File: config.mk
export PLATFORM = asap7
export DESIGN_NAME = tone_period_detector
export DESIGN_NICKNAME = d
export VERILOG_FILES = /design/src/rtl/tone_period_detector.sv
export SDC_FILE = /design/constraint.sdc
export NUM_CORES = 1
export LEC_CHECK = 0
export BUFFER_PORTS_ARGS = -buffer_cell BUFx4_ASAP7_75t_R
export CAP_MARGIN = 20
export CORE_ASPECT_RATIO = 1.1
export CORE_MARGIN = 0.75
export CORE_UTILIZATION = 26
export CORNER = TC
export DETAILED_ROUTE_END_ITERATION = 12
export PLACE_DENSITY = 0.53
export SYNTH_ARGS = -nofsm -noshare
export SYNTH_HDL_FRONTEND = slang
export SYNTH_SLANG_ARGS = --single-unit
File: constraint.sdc
# times in ps, capacitances in fF
create_clock -name clk -period 590 [get_ports clk]
set_clock_uncertainty 15 [all_clocks]
set_input_delay 177 -clock clk [delete_from_list [all_inputs] [get_ports clk]]
set_output_delay 177 -clock clk [all_outputs]
set_load 5 [all_outputs]
File: src/rtl/tone_period_detector.sv
// Measures the period of a square-wave tone in clk cycles, declares lock once
// LOCK_COUNT consecutive periods agree within TOL, and flags loss of tone.
module tone_period_detector #(
  parameter int PERIOD_W   = 20,
  parameter int MIN_PERIOD = 1000,
  parameter int TOL        = 64,
  parameter int LOCK_COUNT = 4,
  parameter int TIMEOUT    = 200000
) (
  input  logic                clk,
  input  logic                resetn,
  input  logic                enable,
  input  logic                tone_in,
  output logic [PERIOD_W-1:0] period,
  output logic                period_valid,
  output logic                locked,
  output logic                lost
);

  localparam int MW = $clog2(LOCK_COUNT + 1);

  localparam logic [1:0] S_IDLE = 2'd0;
  localparam logic [1:0] S_ARM  = 2'd1;
  localparam logic [1:0] S_MEAS = 2'd2;
  localparam logic [1:0] S_LOCK = 2'd3;

  localparam logic [PERIOD_W-1:0] TIMEOUT_C = PERIOD_W'(TIMEOUT);
  localparam logic [PERIOD_W-1:0] MIN_C     = PERIOD_W'(MIN_PERIOD);
  localparam logic [PERIOD_W:0]   TOL_C     = (PERIOD_W+1)'(TOL);
  localparam logic [MW-1:0]       LAST_C    = MW'(LOCK_COUNT - 1);
  localparam logic [MW-1:0]       LOCK_C    = MW'(LOCK_COUNT);

  logic [1:0]          state;
  logic                s1, s2, sd;
  logic [PERIOD_W-1:0] cnt, ref_p;
  logic [MW-1:0]       match_cnt;

  logic                rise, accept, timeout, is_match;
  logic [PERIOD_W:0]   diff;

  // 2-flop synchronizer plus delay flop for edge detection
  always_ff @(posedge clk or negedge resetn) begin
    if (!resetn) begin
      s1 <= 1'b0;
      s2 <= 1'b0;
      sd <= 1'b0;
    end else begin
      s1 <= tone_in;
      s2 <= s1;
      sd <= s2;
    end
  end

  always_comb begin
    rise    = s2 & ~sd;
    accept  = rise && (cnt >= MIN_C);
    timeout = (cnt == TIMEOUT_C);
    if ({1'b0, cnt} >= {1'b0, ref_p}) diff = {1'b0, cnt} - {1'b0, ref_p};
    else                              diff = {1'b0, ref_p} - {1'b0, cnt};
    is_match = (diff <= TOL_C);
  end

  always_ff @(posedge clk or negedge resetn) begin
    if (!resetn) begin
      state        <= S_IDLE;
      cnt          <= '0;
      ref_p        <= '0;
      match_cnt    <= '0;
      period       <= '0;
      period_valid <= 1'b0;
      locked       <= 1'b0;
      lost         <= 1'b0;
    end else begin
      period_valid <= 1'b0;
      lost         <= 1'b0;
      if (!enable) begin
        state     <= S_IDLE;
        locked    <= 1'b0;
        cnt       <= '0;
        ref_p     <= '0;
        match_cnt <= '0;
      end else begin
        case (state)
          S_IDLE: state <= S_ARM;
          S_ARM: begin
            if (rise) begin
              cnt       <= PERIOD_W'(1);
              match_cnt <= '0;
              state     <= S_MEAS;
            end
          end
          default: begin
            if (timeout) begin
              // a rise coinciding with timeout becomes the fresh first edge
              match_cnt <= '0;
              locked    <= 1'b0;
              if (state == S_LOCK) lost <= 1'b1;
              if (rise) begin
                cnt   <= PERIOD_W'(1);
                state <= S_MEAS;
              end else begin
                cnt   <= '0;
                state <= S_ARM;
              end
            end else if (accept) begin
              cnt <= PERIOD_W'(1);
              if (state == S_LOCK) begin
                if (is_match) begin
                  period       <= cnt;
                  period_valid <= 1'b1;
                end else begin
                  lost      <= 1'b1;
                  locked    <= 1'b0;
                  state     <= S_MEAS;
                  ref_p     <= cnt;
                  match_cnt <= MW'(1);
                end
              end else if (match_cnt == '0 || !is_match) begin
                ref_p     <= cnt;
                match_cnt <= MW'(1);
              end else if (match_cnt == LAST_C) begin
                state        <= S_LOCK;
                locked       <= 1'b1;
                period       <= cnt;
                period_valid <= 1'b1;
                match_cnt    <= LOCK_C;
              end else begin
                match_cnt <= match_cnt + 1'b1;
              end
            end else begin
              cnt <= cnt + 1'b1;
            end
          end
        endcase
      end
    end
  end

endmodule

# == Word level (Yosys, flattened, before mapping) ==
# Index checks and enable logic that the tools add are counted.
# word_totals
register_bits,71
latch_bits,0
romBits,0
mem_bits_rw,0
memories,0
out_inout_bits,23
# op_classes
muxes,60
n_addsub,4
n_shift,0
eq_ne,23
mul,0
magnitude_cmp,3
n_reduce_logical,13
div,0
bitwise_logic,4
# op_table
cell,count
$mux W20,15
$sub A20 B20 Y21,2
$pmux W20 S2,1
$mux W1,24
$mux W3,8
$le A21 B7 Y1 const B,1
$mux W21,1
$add A20 B1 Y20 const B,1
$eq A20 B18 Y1 const B,1
$ge A20 B10 Y1 const B,1
$ge A20 B20 Y1,1
$mux W2,9
$reduce_and A5 Y1,3
$ne A6 B4 Y1 const B,2
$ne A2 B2 Y1 const B,5
$ne A4 B1 Y1 const B,2
$ne A4 B4 Y1 const B,2
$reduce_and A7 Y1,1
$ne A3 B1 Y1 const B,2
$ne A3 B3 Y1 const B,2
$ne A6 B1 Y1 const B,1
$pmux W3 S2,1
$ne A5 B1 Y1 const B,1
$ne A5 B4 Y1 const B,1
17 further kinds,19

# == Logic depth before layout (Yosys ltp) ==
# Gate-level depths: netlist of run 1.
# logic_depth
word_depth,11
mapped_depth,14

# == Worst setup path after synthesis of run 1 ==
# OpenSTA, ideal clock, no wires.
# synth_timing
path_type,input-to-reg
startpoint,input enable
endpoint,register cnt[19]
stages,11
required_time_ps,556.2
n_path_buf,0
arrival_ps,575.2
path_slack_ps,-19.0
path_cell_list,AND2x2 > OA31x2 > OR5x1 > OR3x1 > OR3x1 > OR3x1 > OR3x1 > OR4x1 > OR3x1 > XNOR2x1 > AND2x2
# synth_between
elab_chain_len,2
# synth_lines
item,line,source
start: declaration,12,"input logic enable,"
$ne A3 B3 Y1 (no line) / $ne A2 B2 Y1 (equally long branches),-,
$reduce_and A2 Y1 (no line),-,
end signal: assignment,131,cnt <= cnt + 1'b1;
end: declaration,35,"logic [PERIOD_W-1:0] cnt, ref_p;"
# Several ways; a longest one is shown, not always the timed one.
# A chain may end at the register's enable or synchronous reset.

# == Worst setup path in the final report of run 1 ==
# layout_timing
startpoint,register ref_p[6]
endpoint,register period[16]
# layout_between
elab_chain_len,7
# layout_lines
item,line,source
start: declaration,35,
start signal: assignment,115,ref_p <= cnt;
start signal: assignment,119,ref_p <= cnt;
$sub A20 B20 Y21 (tied with other cells),59,"else diff = {1'b0, ref_p} - {1'b0, cnt};"
$mux W21 *,58,"if ({1'b0, cnt} >= {1'b0, ref_p}) diff = {1'b0, cnt} - {1'b0, ref_p};"
$le A21 B7 Y1 *,60,is_match = (diff <= TOL_C);
$logic_not A1 Y1,118,end else if (match_cnt == '0 || !is_match) begin
$logic_or A1 B1 Y1,118,
$ne A2 B2 Y1 (no line),-,
$reduce_and A7 Y1 (no line) *,-,
end signal: assignment,109,period <= cnt;
end signal: assignment,124,period <= cnt;
end: declaration,14,"output logic [PERIOD_W-1:0] period,"
# Every way passes the cells marked *; elsewhere a longest branch is shown, timed or not.

==> metrics, run 1 <==
status=complete, no violations; die width=20.0 µm; share of power burned in the clock network=0.237; via count=7487; area delta synth->final=13.6%; P per Cell Area=3700 nW/µm²; number of port buffers=26; Reg power frac=0.255; Die ar.=436 µm²; Overflow after GRT=0; relative slew slack=0.354; vias per std cell=7.23; asr flop ratio synth=1.00; RSZ-0062 raised after global routing=no; DR WL M4=108 µm; HP Start=s1; R2R cell count=12; RePlAce Congestion=0.568; r2r endpoint=period[16]; most common cell after layout, fill and taps aside=INVx1; final WL=2.31 mm; most frequent cells in the layout=INVx1 (96), DFFASRHQNx1 (71), TIEHIx1 (71), NAND2x1 (57), AND3x1 (54); Clock Pin Slew Worst Setup and Hold Paths=23 ps; Comb power frac=0.508; crit start category=flip-flop; Clock Latency Late Sink=64 ps; CTS Hold Bufs=0; TritonRoute pass-1 iters=4; Leak=109 nW; flip-flop and latch count after synthesis=71; minimum clock period=574 ps; ANT cells=0; max incr delay on CP=89 ps; Worst Path Max Fanout=21; final hold violation count=0; share of layout cells above drive strength 1=0.324; post-route M2 wirelength=960 µm; CTS tree=built; All-Layer GR Usage=0.0641; Hold Crit Depth=1; crit-path cells=XNOR2x1 > AND2x2 > AO32x1 > AO21x1 > XNOR2x2 > OR5x1 > OR5x1 > OA31x2 > OR5x1 > OR3x1 > BUFx6f > AOI21x1; IO Count=27; worst hold slack=31.5 ps; crit end category=flip-flop; TNS Setup=0 ps; Core Area=374 µm²; H-tree levels=3; sequential area share after synthesis=0.276; pin count of the biggest net entering global routing=72; first-pass GRT wire length=3.64 mm; Synth cell types=44; Psw=178 µW; Max Fclk=1740 MHz; DR iter-0 viols=194; RR Startpoint=ref_p[6]; Net Sw Frac=0.434; Final Setup Violations=0; Multi-input gate area=62.7 µm²; clk buf depth=2; num rows=75; Register Area=26.9 µm²; hpwl dp=1.85 mm; ANT nets after route=0; cts bufs inserted=9; CP max-delay cell=DFFASRHQNx1; Slew Limit Fails=0; Layout Nets=885; total internal power=232 µW; WL/cell=2.23 µm; mean area per synthesized cell=0.128 µm²; max cap viols=0; clk root buf=BUFx4; Fill cells=1757; maximum vdd ir drop=1.26 mV; WL M3=1.19 mm; Hold Path Class=flip-flop to flip-flop; vias in the first global route=6889; Yosys warnings=1; Worst Hold Endpoint=s2; Die Span Y=21.8 µm; flop2flop setup slack=16 ps; Final Cycle Share=0.973; Sink Count=71; Worst EP required=621 ps; synthesized area=97.7 µm²; CP arrival=605 ps; Main synth FF type=DFFASRHQNx1; Tightest Pin Transition=207 ps; cell mode on critical path=OR5x1; Initial Utilization=0.261; Post-route DRC=0; Gate Count Post-Synth=761; Crit Path Category=flip-flop to flip-flop
-- cells by family after synthesis --
family / Yosys count / synth area share
other: 1 / 0.000448
AOI/OAI and AO/OA: 229 / 0.303
buffers and inverters: 142 / 0.0828
DFF: 71 / 0.276
and+or+nand+nor: 267 / 0.256
xor gates and xnor gates: 44 / 0.0736
adders and majority gates: 7 / 0.00940
-- Yosys cell counts (all sizes together), types with 10 or more instances --
| cell | instances | share of area |
|---|---|---|
| OAI21 | 19 | 0.023 |
| AO221 | 10 | 0.015 |
| AO21 | 40 | 0.036 |
| INV | 99 | 0.045 |
| OR4 | 15 | 0.016 |
| AO211 | 10 | 0.024 |
| OR2 | 20 | 0.018 |
| OA21 | 27 | 0.028 |
| AO32 | 30 | 0.036 |
| BUF | 43 | 0.038 |
| AND4 | 28 | 0.029 |
| OR3 | 17 | 0.015 |
| XNOR2 | 34 | 0.057 |
| AND2 | 50 | 0.045 |
| AOI21 | 29 | 0.035 |
| AND3 | 54 | 0.048 |
| XOR2 | 10 | 0.016 |
| AO22 | 10 | 0.013 |
| OA211 | 18 | 0.021 |
| NAND2 | 57 | 0.051 |
| DFFASRHQN | 71 | 0.28 |
-- routing by layer --
layer  up-vias  GRT usage  share of wire
M7           -          0              0
M6           0          0              0
M5           0     0.0162          0.022
M4          34    0.00945          0.047
M3         260      0.135           0.51
M2        4293      0.150           0.42
M1        2900          -              -
-- flip-flops by register name, summed over array words and instances (netlist names) --
signal        flops
period           20
lost              1
period_valid      1
cnt              20
state             2
s1                1
sd                1
locked            1
ref_p            20
s2                1
match_cnt         3
-- power by group through the flow --
stage	registers, mW	clock network (mW)	logic (mW)
2_1_floorplan	0.107	0	0.170
3_3_place_gp	0.108	0	0.209
3_5_place_dp	0.108	0	0.209
4_1_cts	0.105	0.100	0.209
5_1_grt	0.105	0.105	0.220
6_report	0.105	0.0972	0.209
-- metrics by stage --
stage               setup slack (ps)  power (mW)  cell area, µm²  std cells   util
finish                          15.7       0.411             111       1036  0.297
global route                    2.52       0.429             111       1036  0.297
CTS                             18.8       0.414             111       1035  0.296
detailed placement             -28.0       0.317             109       1019  0.292
global placement               -27.3       0.317             109       1019  0.292
floorplan                      -7.66       0.277             101        831      -
-- cell type report --
| type | count | share of cell area |
|---|---|---|
| Multi-Input combinational cell | 547 | 0.565 |
| Sequential cell | 71 | 0.243 |
| Timing Repair Buffer | 82 | 0.0702 |
| Inverter | 99 | 0.0394 |
| Tap cell | 150 | 0.0394 |
| Tie cell | 71 | 0.0280 |
| Clock buffer | 12 | 0.0124 |
| Clock inverter | 4 | 0.00302 |
-- critical path: cells and delay by family (launching register included) --
family                 cells  cell delay, ps
AND/OR/NAND/NOR            5             230
flip-flops                 1              89
buffers and inverters      1              27
AO/OA/AOI/OAI              4             110
XOR/XNOR                   2              69
-- worst max path at each step --
stage	startpoint	end	slack (ps)	cells past startpoint
after floorplan	enable	cnt[19]	-8	11
after global placement	enable	cnt[19]	-27	12
after detailed placement	enable	cnt[19]	-28	12
after CTS	cnt[7]	match_cnt[0]	19	12
after global routing	ref_p[6]	period[14]	3	12
final	ref_p[6]	period[16]	16	12
-- repair_timing --
item | 4_1_cts | 5_1_grt
setup endpoints to repair | 0 | 2
resized for setup | 0 | 0
setup buffers | 0 | 1
Note: power is estimated with default switching activity, not from simulation.
==> run 2, diff against run 1 <==
--- a/config.mk
+++ b/config.mk
@@ -7,7 +7,7 @@
 export LEC_CHECK = 0
 export BUFFER_PORTS_ARGS = -buffer_cell BUFx4_ASAP7_75t_R
 export CAP_MARGIN = 20
-export CORE_ASPECT_RATIO = 1.1
+export CORE_ASPECT_RATIO = 1.75
 export CORE_MARGIN = 0.75
 export CORE_UTILIZATION = 26
 export CORNER = TC
==> run 2 against run 1 <==
  * Critical path type unchanged
  * Sequential cell count did not move
  * Via count fell by 1.1%
  * Hold slack got worse by 1.2 ps
  * Final cell count rose by 4.2%
  * Wire length rose by 7.3%
  * Count of clock-buffer cells in the layout fell by 2
  * Critical endpoint is now period[5]
  * Global-route usage rose by 0.47 points
  * Die area rose by 0.51%
  * First-iteration DRC count fell by 14%
  * Sequential share of layout area fell by 0.45 points
  * Critical path depth did not move
==> metrics, run 2 (synthesis results as in run 1) <==
status=complete, no violations; clk buf depth=2 (unchanged); Overflow after GRT=0 (unchanged); RSZ-0062 raised after global routing=no; share of layout cells above drive strength 1=0.328 (+0.00379); Critical Path Start=cnt[8]; Net Sw Frac=0.422 (-0.0124); Fill cells=1805 (+2.7%); Largest regs=cnt x20, period x20, ref_p x20; max cap viols=0 (unchanged); crit end category=flip-flop; Post-route DRC=0 (unchanged); number of port buffers=26 (unchanged); top sig layer=M5; DP Area=111 µm² (+1.3%); most frequent cells in the layout=INVx1 (96), DFFASRHQNx1 (71), TIEHIx1 (71), BUFx3 (58), NAND2x1 (57); RePlAce Congestion=0.558 (-1.7%); num rows=94 (+25%); Clock Pin Slew Worst Setup and Hold Paths=15 ps (-8 ps); HP Start=s1; Sink Count=71 (unchanged); Layout Nets=891 (+0.68%); H-tree levels=3 (unchanged); die width=16.2 µm (-19%); worst hold slack=30.2 ps (-1.23 ps); Multi-input gate area=62.7 µm² (unchanged); via count=7406 (-1.1%); flop2flop setup slack=10 ps (-6 ps); Die Span Y=27.1 µm (+24%); maximum vdd ir drop=1.57 mV (+25%); Max Fclk=1720 MHz (-0.96%); Leak=111 nW (+1.9%); Worst EP required=610 ps (-11 ps); post-route M2 wirelength=769 µm (-20%); first-pass GRT wire length=3.77 mm (+3.5%); ANT cells=0 (unchanged); P per Cell Area=3810 nW/µm² (+3.0%); DR iter-0 viols=167 (-14%); Final Setup Violations=0 (unchanged); RR Startpoint=cnt[8]; Core Area=371 µm² (-0.69%); Comb power frac=0.482 (-0.026); Crit Path Category=flip-flop to flip-flop; ANT nets after route=0 (unchanged); WL/cell=2.29 µm (+3.0%); IO Count=27 (unchanged); relative slew slack=0.410 (+0.0563); area delta synth->final=15.7%; All-Layer GR Usage=0.0689 (+0.00474); Worst Hold Endpoint=s2; pin count of the biggest net entering global routing=72 (unchanged); TritonRoute pass-1 iters=4 (unchanged); minimum clock period=580 ps (+5.59 ps); Worst Path Max Fanout=21 (unchanged); Register Area=26.9 µm² (unchanged); DR WL M4=69 µm (-36%); WL M3=1.57 mm (+32%); Tightest Pin Transition=189 ps (-18.0 ps); vias in the first global route=6974 (+1.2%); Initial Utilization=0.263 (+0.00180); crit start category=flip-flop; CTS tree=built; Final Core Density=0.304 (+0.00770); cts bufs inserted=9 (unchanged); vias per std cell=6.86 (-5.0%); Clock Latency Late Sink=55 ps (-9 ps); Psw=182 µW (+1.9%); hpwl dp=2.08 mm (+12%); Hold Path Class=flip-flop to flip-flop; r2r endpoint=period[5]; post-cts resize count=0 (unchanged); final hold violation count=0 (unchanged); CP arrival=600 ps (-5 ps); most common cell after layout, fill and taps aside=INVx1; final WL=2.48 mm (+7.3%); Slew Limit Fails=0 (unchanged); Hold Crit Depth=1 (unchanged); R2R cell count=12 (unchanged); Total Power=431 µW (+4.9%); Finished Cell Area=113 µm² (+1.9%); share of power burned in the clock network=0.273 (+0.036); Final Cycle Share=0.983 (+0.00947); clk root buf=BUFx8; Reg power frac=0.245 (-0.010); total internal power=249 µW (+7.2%); Die ar.=438 µm² (+0.51%)
==> run 2: changes by cell type in the layout (fill, tap and decap cells not counted) <==
cell,before,now
BUFx8,1,9
BUFx2,1,0
BUFx4,35,26
INVx4,1,0
BUFx3,52,58
INVx3,2,4
==> run 2: worst max path at each step <==
stage                      to  cells past startpoint
CTS                 period[7]                     12
global placement      cnt[19]                     12
floorplan             cnt[19]                     11
detailed placement    cnt[19]                     12
finish              period[5]                     12
global route        period[3]                     12
==> run 2: layout make-up <==
class | count | share of cell area
clock buffers | 10 | 0.0157
clock inverters | 5 | 0.00348
inverters | 99 | 0.0387
multi-input cells | 547 | 0.555
flip-flops and latches | 71 | 0.238
well taps | 188 | 0.0485
tie cells | 71 | 0.0275
repair buffers | 88 | 0.0735
==> run 2: routing by layer <==
| metal | global-route usage | vias up |
|---|---|---|
| M7 | 0 | - |
| M6 | 0 | 0 |
| M5 | 0.0206 | 0 |
| M4 | 0.00645 | 29 |
| M3 | 0.182 | 225 |
| M2 | 0.116 | 4243 |
| M1 | - | 2909 |
==> run 2: power by group through the flow <==
stage               logic [mW]  registers [mW]  clock network [mW]
floorplan                0.170           0.107                   0
global placement         0.209           0.108                   0
detailed placement       0.210           0.108                   0
CTS                      0.210           0.106               0.119
global route             0.218           0.106               0.124
finish                   0.208           0.106               0.117
==> run 2: per-stage QoR <==
stage / setup TNS (ps) / setup WS (ps) / std cells
final: 0 / 10.1 / 1079
after global routing: 0 / 2.31 / 1079
after CTS: 0 / 12.1 / 1075
after detailed placement: -32.0 / -15.4 / 1060
after global placement: -24.1 / -14.3 / 1060
after floorplan: -7.66 / -7.66 / 831
==> run 2: critical path: stages (launching register included) <==
cell	delay, ps
DFFASRHQNx1	85
XOR2x2	46
OR4x1	38
OR3x1	36
AO21x1	32
AND2x2	31
AO32x1	33
OR5x1	53
OA31x2	27
OR5x1	67
OR3x1	40
BUFx6f	30
AOI21x1	18
==> run 2: what timing repair did <==
| item | 4_1_cts | 5_1_grt |
|---|---|---|
| hold buffers | 0 | 0 |
| endpoints found under the setup margin | 0 | 11 |
| setup buffers | 0 | 4 |
==> run 3, diff against run 2 <==
--- a/config.mk
+++ b/config.mk
@@ -13,6 +13,7 @@
 export CORNER = TC
 export DETAILED_ROUTE_END_ITERATION = 12
 export PLACE_DENSITY = 0.53
+export RECOVER_POWER = 50
 export SYNTH_ARGS = -nofsm -noshare
 export SYNTH_HDL_FRONTEND = slang
 export SYNTH_SLANG_ARGS = --single-unit
==> run 3 against run 2 <==
  * The run now ends with max-slew violations unresolved
  * Hold slack unchanged
  * Cell area about the same
  * Count of clock-buffer cells in the layout unchanged
  * Highest routed layer unchanged
  * Wire length unchanged
  * Power about the same
  * Final cell count unchanged
  * Fmax unchanged
  * Via count unchanged
==> metrics, run 3 (synthesis results as in run 1) <==
status=finished, violations left; failing checks=max-slew violations; TNS Setup=0 ps (unchanged); minimum clock period=580 ps (unchanged); crit end category=flip-flop; vias in the first global route=6974 (unchanged); maximum vdd ir drop=1.57 mV (about the same); Largest regs=cnt x20, period x20, ref_p x20; Post-route DRC=0 (unchanged); relative slew slack=-0.0187 (-0.429); Die Span Y=27.1 µm (unchanged); clk root buf=BUFx8; vias per std cell=6.86 (unchanged); ANT cells=0 (unchanged); via count=7406 (unchanged); Sink Count=71 (unchanged); most common cell after layout, fill and taps aside=INVx1; hpwl dp=2.08 mm (unchanged); IO Count=27 (unchanged); Fill cells=1804 (-0.055%); Leak=111 nW (about the same); Overflow after GRT=0 (unchanged); Worst EP required=610 ps (about the same); Final Setup Violations=0 (unchanged); Post-CTS Repair Setup Buffers=0 (unchanged); Max Fclk=1720 MHz (unchanged); clk buf depth=2 (unchanged); Final Core Density=0.304 (about the same); cts bufs inserted=9 (unchanged); Crit Path Category=flip-flop to flip-flop; area delta synth->final=15.7% (about the same); WL/cell=2.29 µm (unchanged); CTS Hold Bufs=0 (unchanged); WL M3=1.57 mm (unchanged); ANT nets after route=0 (unchanged); worst hold slack=30.2 ps (unchanged); TritonRoute pass-1 iters=4 (unchanged); num rows=94 (unchanged); Core Area=371 µm² (unchanged); Final Cycle Share=0.983 (unchanged); H-tree levels=3 (unchanged); Die ar.=438 µm² (unchanged); number of port buffers=26 (unchanged); post-cts resize count=0 (unchanged); RePlAce Congestion=0.558 (unchanged); DR WL M4=69 µm (unchanged); Clock Pin Slew Worst Setup and Hold Paths=15 ps (about the same); crit start category=flip-flop; CTS tree=built; Clock Latency Late Sink=55 ps (about the same); final WL=2.48 mm (unchanged); pin count of the biggest net entering global routing=72 (unchanged); Layout Nets=891 (unchanged); Worst Path Max Fanout=21 (unchanged); first-pass GRT wire length=3.77 mm (unchanged); All-Layer GR Usage=0.0689 (unchanged); Tightest Pin Transition=326 ps (+137 ps); die width=16.2 µm (unchanged); final hold violation count=0 (unchanged); CP arrival=600 ps (about the same); P per Cell Area=3810 nW/µm² (about the same); Initial Utilization=0.263 (unchanged); post-route M2 wirelength=769 µm (unchanged); DP Area=111 µm² (unchanged); DR iter-0 viols=167 (unchanged); Multi-input gate area=62.7 µm² (unchanged); Finished Cell Area=113 µm² (about the same); share of layout cells above drive strength 1=0.328 (unchanged); Hold Path Class=flip-flop to flip-flop; most frequent cells in the layout=INVx1 (96), DFFASRHQNx1 (71), TIEHIx1 (71), BUFx3 (58), NAND2x1 (57); max cap viols=0 (unchanged); RSZ-0062 raised after global routing=no; Register Area=26.9 µm² (unchanged); Slew Limit Fails=24 (+24)
[run 3: changes by cell type in the layout (fill, tap and decap cells not counted)]
cell | before | now
BUFx2 | 0 | 1
BUFx4 | 26 | 25
[run 3: per-layer routing]
layer / vias up / share of wire / track usage
M7: - / 0 / 0
M4: 29 / 0.028 / 0.00645
M6: 0 / 0 / 0
M3: 225 / 0.63 / 0.182
M5: 0 / 0.028 / 0.0206
M1: 2909 / - / -
M2: 4243 / 0.31 / 0.116
[run 3: metrics by stage]
step                power [mW]  worst slack (ps)  cells
detailed placement       0.318             -15.4   1060
floorplan                0.277             -7.66    831
global placement         0.317             -14.3   1060
global route             0.448              2.31   1079
CTS                      0.435              12.1   1075
finish                   0.431              10.1   1079
[run 3: power by group]
| group | total [mW] | internal [mW] | switching [mW] | leakage, nW |
|---|---|---|---|---|
| clock | 0.117 | 0.0625 | 0.0550 | 2.89 |
| sequential | 0.106 | 0.0999 | 0.00576 | 11.5 |
| combinational | 0.208 | 0.0867 | 0.121 | 96.5 |
[run 3: area by class of cell]
class,instances,area share
flip-flops and latches,71,0.238
tie cells,71,0.0275
inverters,99,0.0387
clock buffers,10,0.0157
clock inverters,5,0.00348
multi-input cells,547,0.555
repair buffers,88,0.0733
well taps,188,0.0485
[run 3: critical path, stage by stage, from the launching register on]
cell	delay (ps)
DFFASRHQNx1	85
XOR2x2	46
OR4x1	38
OR3x1	36
AO21x1	32
AND2x2	31
AO32x1	33
OR5x1	53
OA31x2	27
OR5x1	67
OR3x1	40
BUFx6f	30
AOI21x1	18
[run 3: path summary, 6_finish.rpt]
| path | from | slack, ps | end | depth (start not counted) |
|---|---|---|---|---|
| max | cnt[8] | 10 | period[5] | 12 |
| min | s1 | 30 | s2 | 1 |
| max reg2reg | cnt[8] | 10 | period[5] | 12 |
| min reg2reg | s1 | 30 | s2 | 1 |
| max in group asynchronous | resetn | 318 | cnt[8] | 1 |
| min in group asynchronous | resetn | 170 | period_valid | 1 |
